File: config.mk
export PLATFORM = asap7
export DESIGN_NAME = weight_buffer_flat
export DESIGN_NICKNAME = d
export VERILOG_FILES = /design/src/rtl/weight_buffer_if.sv /design/src/rtl/weight_buffer.sv /design/src/flat_wrapper.sv
export SDC_FILE = /design/constraint.sdc
export NUM_CORES = 1
export LEC_CHECK = 0
export ABC_AREA = 1
export ABC_CLOCK_PERIOD_IN_PS = 160
export BUFFER_PORTS_ARGS = -buffer_cell BUFx2_ASAP7_75t_R
export CAP_MARGIN = 25
export CORE_MARGIN = 2
export CORE_UTILIZATION = 40
export CORNER = BC
export DETAILED_ROUTE_END_ITERATION = 12
export PLACE_DENSITY_LB_ADDON = 0.08
export SYNTH_ARGS = -nofsm -noshare
export SYNTH_HDL_FRONTEND = slang
export SYNTH_SLANG_ARGS = --single-unit
File: constraint.sdc
# times in ps, capacitances in fF
create_clock -name clk_i -period 160 [get_ports clk_i]
set_input_delay 16 -clock clk_i [delete_from_list [all_inputs] [get_ports clk_i]]
set_output_delay 16 -clock clk_i [all_outputs]
set_load 3 [all_outputs]
File: src/rtl/weight_buffer_if.sv
// Write-side handshake bundle for weight_buffer.
// The producer is the master: it offers a word with wr_valid/wr_data and
// holds it until the loader raises wr_ready. The word moves on the edge
// where both are high.
`timescale 1ns/1ps
interface weight_buffer_if #(
   parameter int WORD_WIDTH = 32
);
   logic                  wr_valid;
   logic [WORD_WIDTH-1:0] wr_data;
   logic                  wr_ready;

   modport master (
      output wr_valid,
      output wr_data,
      input  wr_ready
   );

   modport slave (
      input  wr_valid,
      input  wr_data,
      output wr_ready
   );
endinterface : weight_buffer_if

File: src/rtl/weight_buffer.sv
// Double-buffered weight loader.
// Words stream into a shadow matrix, MSB-first. The ALU sees only the
// active matrix, which is replaced in one step on a swap once the shadow
// set is complete, so the ALU never sees a half-written set.
`timescale 1ns/1ps
module weight_buffer #(
   parameter  int MP_BITWIDTH = 8,
   parameter  int WEIGHT_SIZE = 4,
   parameter  int WORD_WIDTH  = 32,
   localparam int MAT_W       = MP_BITWIDTH * WEIGHT_SIZE * WEIGHT_SIZE,
   localparam int WORDS       = MAT_W / WORD_WIDTH,
   localparam int CNT_W       = $clog2(WORDS) + 1
) (
   input  logic                 clk_i,
   input  logic                 rst_n_i,
   weight_buffer_if.slave       wr_if,
   input  logic                 swap_i,
   input  logic                 clear_i,
   output logic [MAT_W-1:0]     weight_matrix_o,
   output logic                 weight_valid_o,
   output logic                 shadow_full_o,
   output logic [CNT_W-1:0]     load_count_o
);

   // Fill level of the shadow set: the count alone decides the state.
   // The enum keeps the FSM readable.
   typedef enum logic [1:0] {
      ST_EMPTY   = 2'd0,
      ST_FILLING = 2'd1,
      ST_FULL    = 2'd2
   } state_t;

   state_t             state_q;
   logic [CNT_W-1:0]   count_q;
   logic [MAT_W-1:0]   shadow_q;
   logic [MAT_W-1:0]   shadow_d;
   logic [MAT_W-1:0]   active_q;
   logic               valid_q;

   logic               accept;
   logic               last_word;

   // Ready is combinational so that clear_i blocks a same-cycle write.
   // A cleared word is then neither stored nor counted.
   assign wr_if.wr_ready = (state_q != ST_FULL) && !clear_i;
   assign accept         = wr_if.wr_valid && wr_if.wr_ready;
   assign last_word      = (count_q == CNT_W'(WORDS - 1));

   // Each shadow word slot loads only when its index matches the count.
   // Word 0 lands in the most significant slot, which matches the ALU's
   // MSB-first slicing of FC and conv weights.
   for (genvar gi = 0; gi < WORDS; gi++) begin : g_slot
      assign shadow_d[MAT_W-1-gi*WORD_WIDTH -: WORD_WIDTH] =
         (accept && (count_q == CNT_W'(gi))) ? wr_if.wr_data
                                             : shadow_q[MAT_W-1-gi*WORD_WIDTH -: WORD_WIDTH];
   end

   // Load/swap FSM. Priority is clear, then swap (FULL only), then write.
   always_ff @(posedge clk_i or negedge rst_n_i) begin
      if (!rst_n_i) begin
         state_q  <= ST_EMPTY;
         count_q  <= '0;
         shadow_q <= '0;
         active_q <= '0;
         valid_q  <= 1'b0;
      end else begin
         shadow_q <= shadow_d;
         if (clear_i) begin
            // Stale shadow bits may remain. They are unreachable until
            // they are overwritten by a complete new set.
            state_q <= ST_EMPTY;
            count_q <= '0;
         end else begin
            case (state_q)
               ST_EMPTY, ST_FILLING: begin
                  // A swap here is ignored: there is no partial promotion.
                  if (accept) begin
                     count_q <= count_q + CNT_W'(1);
                     state_q <= last_word ? ST_FULL : ST_FILLING;
                  end
               end
               ST_FULL: begin
                  if (swap_i) begin
                     active_q <= shadow_q;
                     valid_q  <= 1'b1;
                     count_q  <= '0;
                     state_q  <= ST_EMPTY;
                  end
               end
               default: begin
                  state_q <= ST_EMPTY;
                  count_q <= '0;
               end
            endcase
         end
      end
   end

   assign weight_matrix_o = active_q;
   assign weight_valid_o  = valid_q;
   assign shadow_full_o   = (state_q == ST_FULL);
   assign load_count_o    = count_q;

endmodule : weight_buffer

File: src/flat_wrapper.sv
// flat-port wrapper written by rule: the top's interface ports become plain ports
module weight_buffer_flat 
#(
   parameter  int MP_BITWIDTH = 8,
   parameter  int WEIGHT_SIZE = 4,
   parameter  int WORD_WIDTH  = 32,
   localparam int MAT_W       = MP_BITWIDTH * WEIGHT_SIZE * WEIGHT_SIZE,
   localparam int WORDS       = MAT_W / WORD_WIDTH,
   localparam int CNT_W       = $clog2(WORDS) + 1
)
  (clk_i, rst_n_i, swap_i, clear_i, weight_matrix_o, weight_valid_o, shadow_full_o, load_count_o, wr_if_wr_valid, wr_if_wr_data, wr_if_wr_ready);
  weight_buffer_if #(.WORD_WIDTH(WORD_WIDTH)) wr_if_i ();
  input  logic clk_i;
  input  logic rst_n_i;
  input  logic swap_i;
  input  logic clear_i;
  output logic [MAT_W-1:0] weight_matrix_o;
  output logic weight_valid_o;
  output logic shadow_full_o;
  output logic [CNT_W-1:0] load_count_o;
  input wire logic [$bits(wr_if_i.wr_valid)-1:0] wr_if_wr_valid;
  input wire logic [$bits(wr_if_i.wr_data)-1:0] wr_if_wr_data;
  output wire logic [$bits(wr_if_i.wr_ready)-1:0] wr_if_wr_ready;
  assign wr_if_i.wr_valid = wr_if_wr_valid;
  assign wr_if_i.wr_data = wr_if_wr_data;
  assign wr_if_wr_ready = wr_if_i.wr_ready;
  weight_buffer #(.MP_BITWIDTH(MP_BITWIDTH), .WEIGHT_SIZE(WEIGHT_SIZE), .WORD_WIDTH(WORD_WIDTH)) u_core (.clk_i(clk_i), .rst_n_i(rst_n_i), .wr_if(wr_if_i), .swap_i(swap_i), .clear_i(clear_i), .weight_matrix_o(weight_matrix_o), .weight_valid_o(weight_valid_o), .shadow_full_o(shadow_full_o), .load_count_o(load_count_o));
endmodule
Word level (Yosys, flattened, before mapping)
Index checks and enable logic that the tools add are counted.
{"block": "classes", "addsub": 1, "mul": 0, "n_div": 0, "order_cmp": 0, "n_eq_ne": 8, "shifts": 0, "muxes": 9, "bitwise_logic": 1, "n_reduce_logical": 12}
{"operator": "3-bit 2-to-1 mux", "n": 3}
{"operator": "2-bit 2-to-1 mux", "n": 4}
{"operator": "3-bit by 2-bit equality test with 1-bit output, second input constant", "n": 2}
{"operator": "1-bit logical AND", "n": 6}
{"operator": "3-bit one-hot mux with 2 select lines", "n": 1}
{"operator": "2-bit one-hot mux with 2 select lines", "n": 1}
{"operator": "3-bit by 1-bit adder with 3-bit output, second input constant", "n": 1}
{"operator": "3-bit by 1-bit equality test with 1-bit output, second input constant", "n": 1}
{"operator": "3-bit zero test", "n": 1}
{"operator": "3-bit by 2-bit != test with 1-bit output, second input constant", "n": 1}
{"operator": "3-bit != test, second input constant", "n": 1}
{"operator": "3-bit AND reduction", "n": 1}
{"operator": "2-bit by 1-bit equality test with 1-bit output, second input constant", "n": 1}
{"operator": "2-bit equality test, second input constant", "n": 1}
{"operator": "2-bit zero test", "n": 1}
{"operator": "2-bit != test, second input constant", "n": 1}
{"operator": "2-bit AND reduction", "n": 1}
{"operator": "2-bit OR reduction", "n": 1}
{"operator": "1-bit zero test", "n": 1}
{"operator": "1-bit NOT", "n": 1}
{"block": "totals", "reg_bits": 262, "latch_bits": 0, "mem_bits_rw": 0, "mem_bits_ro": 0, "output_inout_bits": 134, "n_memories": 0}

Depth between registers and ports, before layout
{"block": "logic_depth", "ltp_word": 6, "depth_mapped": 8, "ltp_nobuf": 6}

Worst setup path before layout
OpenSTA, ideal clock, no wires.
{"block": "synth_timing", "path_kind": "register -> register", "start": "reg u_core.count_q[2] (netlist: u_core.load_count_o[2])", "end": "reg u_core.shadow_q[11]", "arrival_ps": 154.1, "path_slack_ps": -9.1, "path_stages_with_launch": 8, "synth_period_minus_slack_ps": 169.1, "path_cell_list": "DFFASRHQNx1 AND2x2 INVx1 NOR2x1 BUFx6f BUFx4f NAND3x1 NAND2x1"}
{"block": "synth_via", "elab_chain_len": 2}
{"item": "start, declared", "line_no": "weight_buffer.sv:34", "source": "logic [CNT_W-1:0] count_q;"}
{"item": "start signal, assigned", "line_no": "weight_buffer.sv:78", "source": "count_q <= count_q + CNT_W'(1);"}
{"item": "3-bit by 2-bit equality test with 1-bit output", "line_no": "weight_buffer.sv:54", "source": "(accept && (count_q == CNT_W'(gi))) ? wr_if.wr_data"}
{"item": "1-bit logical AND", "line_no": "weight_buffer.sv:54"}
{"item": "end signal, assigned", "line_no": "weight_buffer.sv:67", "source": "shadow_q <= shadow_d;"}
{"item": "end, declared", "line_no": "weight_buffer.sv:35", "source": "logic [MAT_W-1:0] shadow_q;"}
Every way passes these cells.
A chain may end at the register's enable or synchronous reset.

Final worst setup path
{"block": "layout_timing", "start": "reg u_core.count_q[1] (netlist: u_core.load_count_o[1])", "end": "reg u_core.shadow_q[74]"}
{"block": "layout_via", "elab_chain_len": 2}
{"item": "3-bit by 1-bit equality test with 1-bit output", "line_no": "weight_buffer.sv:54"}
{"item": "1-bit logical AND", "line_no": "weight_buffer.sv:54"}
Every way passes these cells.

==> metrics <==
final weighted congestion in routability-driven placement around 0.56; fmax 5.07 GHz; Sw Ratio 0.392; I/O pin cnt 171; vias per inst about 6.4; TritonCTS clock tree built; first-pass GRT wire length approximately 7400 µm; worst reg2reg path endpoint u_core.shadow_q[74]; Die Area between 600 and 700 µm²; class of the tightest hold or removal check in2reg; sw power ~3.3 mW; simple-gate share of the synthesized area 0.232; count of buffers from port buffering 170; number of vias in the routed layout 13418; internal power summed over all cells about 5 mW; Worst path max stage delay ~44 ps; Clk Tree Root Cell BUFx8; clock latency reported for the late side of the worst-skew pair roughly 67 ps; Setup WS post-layout -37.2 ps; VDD IR-drop max roughly 0.01 V; number of cells on the worst hold path 5; max-capacitance violation count 0; leakage 160 nW; Final Slew Violations 0; mean routed wirelength per cell roughly 2.3 µm; Unique masters post-synth 22; 1st-iter DRT viols 281; number of placed instances with taps included 1908; compound-cell area share of the yosys netlist 0.137; flop2flop setup slack -37 ps; portion of the clock cycle consumed by the worst path in the final layout 1.23; drt total wl between 4000 and 5000 µm; effective utilization at floorplan 0.407; Syn Inst Count around 1300; post-layout util 0.566; xor/xnor cell area share of the yosys netlist 0; Worst EP arrival between 200 and 300 ps; part of the total power dissipated in sequential elements 0.421; RSZ-0062 raised after global routing true; highest-count cells in the layout ignoring fill and taps BUFx2, DFFASRHQNx1, TIEHIx1; Worst Setup End Kind register; pin count of the biggest net entering global routing 58; post-synthesis area per instance approximately 0.15 µm²; P&R area growth vs syn 38.9%; final setup violation count around 260; Adder-Cell Fraction of Synth Area 0; violated checks setup timing; Worst R2R Start u_core.load_count_o[1]; Clk network pwr share 0.236; Final Hold Vio Count 0; Crit path max-delay family buffers and inverters; worst setup path startpoint u_core.load_count_o[1]; critical-path cell list BUFx3 -> INVx4 -> BUFx3 -> NOR2x2 -> BUFx6f -> NAND3x1 -> NAND2x1; Worst Path Max Fanout 21; critical path launch point type register; share of synthesized area occupied by flip-flops and latches 0.504; dominant combinational cell family by area after synthesis simple AND/OR/NAND/NOR gates; Non-Filler Instances about 2100; fill cell instance count of the final layout around 2500; logic gate share of total power 0.342; flip-flop and latch count after synthesis between 200 and 300; endpoint with the worst hold slack u_core.shadow_q[51]; worst slack after detailed placement -10.7 ps; grt total ovfl 0; core box area around 480 µm²; width of the die 26.2 µm; total power consumption of the routed design ~8.3 mW; most frequent standard cell in the layout excluding fill and tap cells BUFx2; Cell Area, Synth approximately 200 µm²; slew at the pin with the worst max-slew slack ~120 ps; residual antenna-violating net count after detailed routing 0; critical hold path startpoint wr_if_wr_data[19]; number of cell rows a little over 80; overall global routing resource usage 0.0849; CP Class reg2reg; relative max-transition margin 0.620; fraction of final layout cells with drive strength greater than 1 0.342; via count of the first global-routing pass approximately 13000; number of nets in the finished design about 2000; height of the die 26.2 µm; library cell contributing the largest single delay on the critical path DFFASRHQNx1; Num CTS Buffers 16; CTS Sinks 262; Crit path buffers/inverters 4; Inserted Diodes 0; DP Wirelength 3230 µm; number of cell instances on the worst register-to-register path 7; clock input transition at the sequential cells of the worst setup and hold paths between 15 and 20 ps; Yosys warnings 1; required time of the critical path around 220 ps; Clock Path Buffers 3; Remaining DRCs 0; minimum clock period around 200 ps; number of detailed-routing iterations run before antenna repair 3; level count of the clock H-tree 1; outcome complete, but fails checks; total negative setup slack -5392 ps; total power per unit cell area slightly above 30000 nW/µm²; Critical Path Most Common Cell BUFx3; clk_skew around 7.8 ps
how the worst max path moves through the flow:
stage,cells past startpoint,endpoint,slack [ps]
global placement,7,u_core.shadow_q[84],-9
global route,7,u_core.shadow_q[74],-37
finish,7,u_core.shadow_q[74],-37
floorplan,8,u_core.shadow_q[53],-5
detailed placement,6,u_core.weight_matrix_o[16],-11
CTS,4,wr_if_wr_ready,-28
layout make-up:
cell class,count,area [µm²],area share
Clock inverter,6,0.569,0.00207
Clock buffer,21,5.83,0.0213
Multi-Input combinational cell,677,88.2,0.322
Timing Repair Buffer,446,51.8,0.189
Inverter,271,12.1,0.0442
Sequential cell,262,99.3,0.362
Tap cell,162,4.72,0.0172
Tie cell,262,11.5,0.0418
logic make-up after synthesis:
kind of cell           Yosys count
and+or+nand+nor                411
buffers and inverters          387
AOI/OAI and AO/OA              265
DFF                            262
other                            1
flip-flops by register name, summed over array words and instances, names as in the netlist:
signal / flops
u_core.weight_matrix_o: 128
u_core.load_count_o: 3
u_core.shadow_q: 128
u_core.weight_valid_o: 1
u_core.state_q: 2
cells in the mapped netlist:
cell / instances / area (µm²)
INVx1: 266 / 11.6
DFFASRHQNx1: 262 / 99.3
NAND2x1: 136 / 11.9
NOR2x1: 135 / 11.8
OAI21x1: 134 / 15.6
AO21x1: 130 / 11.4
NAND3x1: 130 / 20.8
BUFx2: 53 / 3.86
BUFx3: 18 / 1.57
BUFx6f: 17 / 2.48
BUFx4f: 15 / 1.75
BUFx12f: 12 / 3.15
NOR2x2: 4 / 0.583
INVx2: 3 / 0.175
AND2x2: 2 / 0.175
INVx4: 2 / 0.175
NAND2x2: 2 / 0.292
AOI21x1: 1 / 0.117
BUFx4: 1 / 0.102
NOR3x1: 1 / 0.160
OR3x1: 1 / 0.0875
TIEHIx1: 1 / 0.0437
tightest hold or removal path, cell delays in order:
cell,delay [ps]
BUFx2,11
BUFx2,13
BUFx2,21
NAND3x2,13
NAND2x1,5
per-layer routing:
metal,vias to the layer above,track usage,part of all wire,wire [µm]
M3,610,0.174,0.49,2380
M7,-,0,0,0
M4,122,0.0199,0.075,360
M5,0,0.0158,0.033,161
M1,4893,-,-,-
M6,0,0,0,0
M2,7793,0.204,0.40,1920
power by group through the flow:
stage	Combinational [mW]	Clock (mW)	Sequential (mW)
floorplan	2.05	0	3.30
global placement	2.48	0	3.40
detailed placement	2.50	0	3.40
CTS	2.80	2.00	3.50
global route	3.01	2.06	3.55
finish	2.85	1.97	3.51
through the flow:
step           cell area (µm²)  hold WS [ps]
2_1_floorplan              210        -0.903
3_3_place_gp               226          22.6
5_1_grt                    274         0.388
4_1_cts                    269         0.290
6_report                   274          4.39
3_5_place_dp               226          21.8
what timing repair did:
action,4_1_cts,5_1_grt
gates resized for setup,360,63
hold buffers,102,0
setup buffers,31,3
endpoints found under the setup margin,263,268
hold endpoints to repair,376,0
pin swaps,121,110
gates cloned,45,0
No activity file was read; power rests on OpenSTA's default activity.
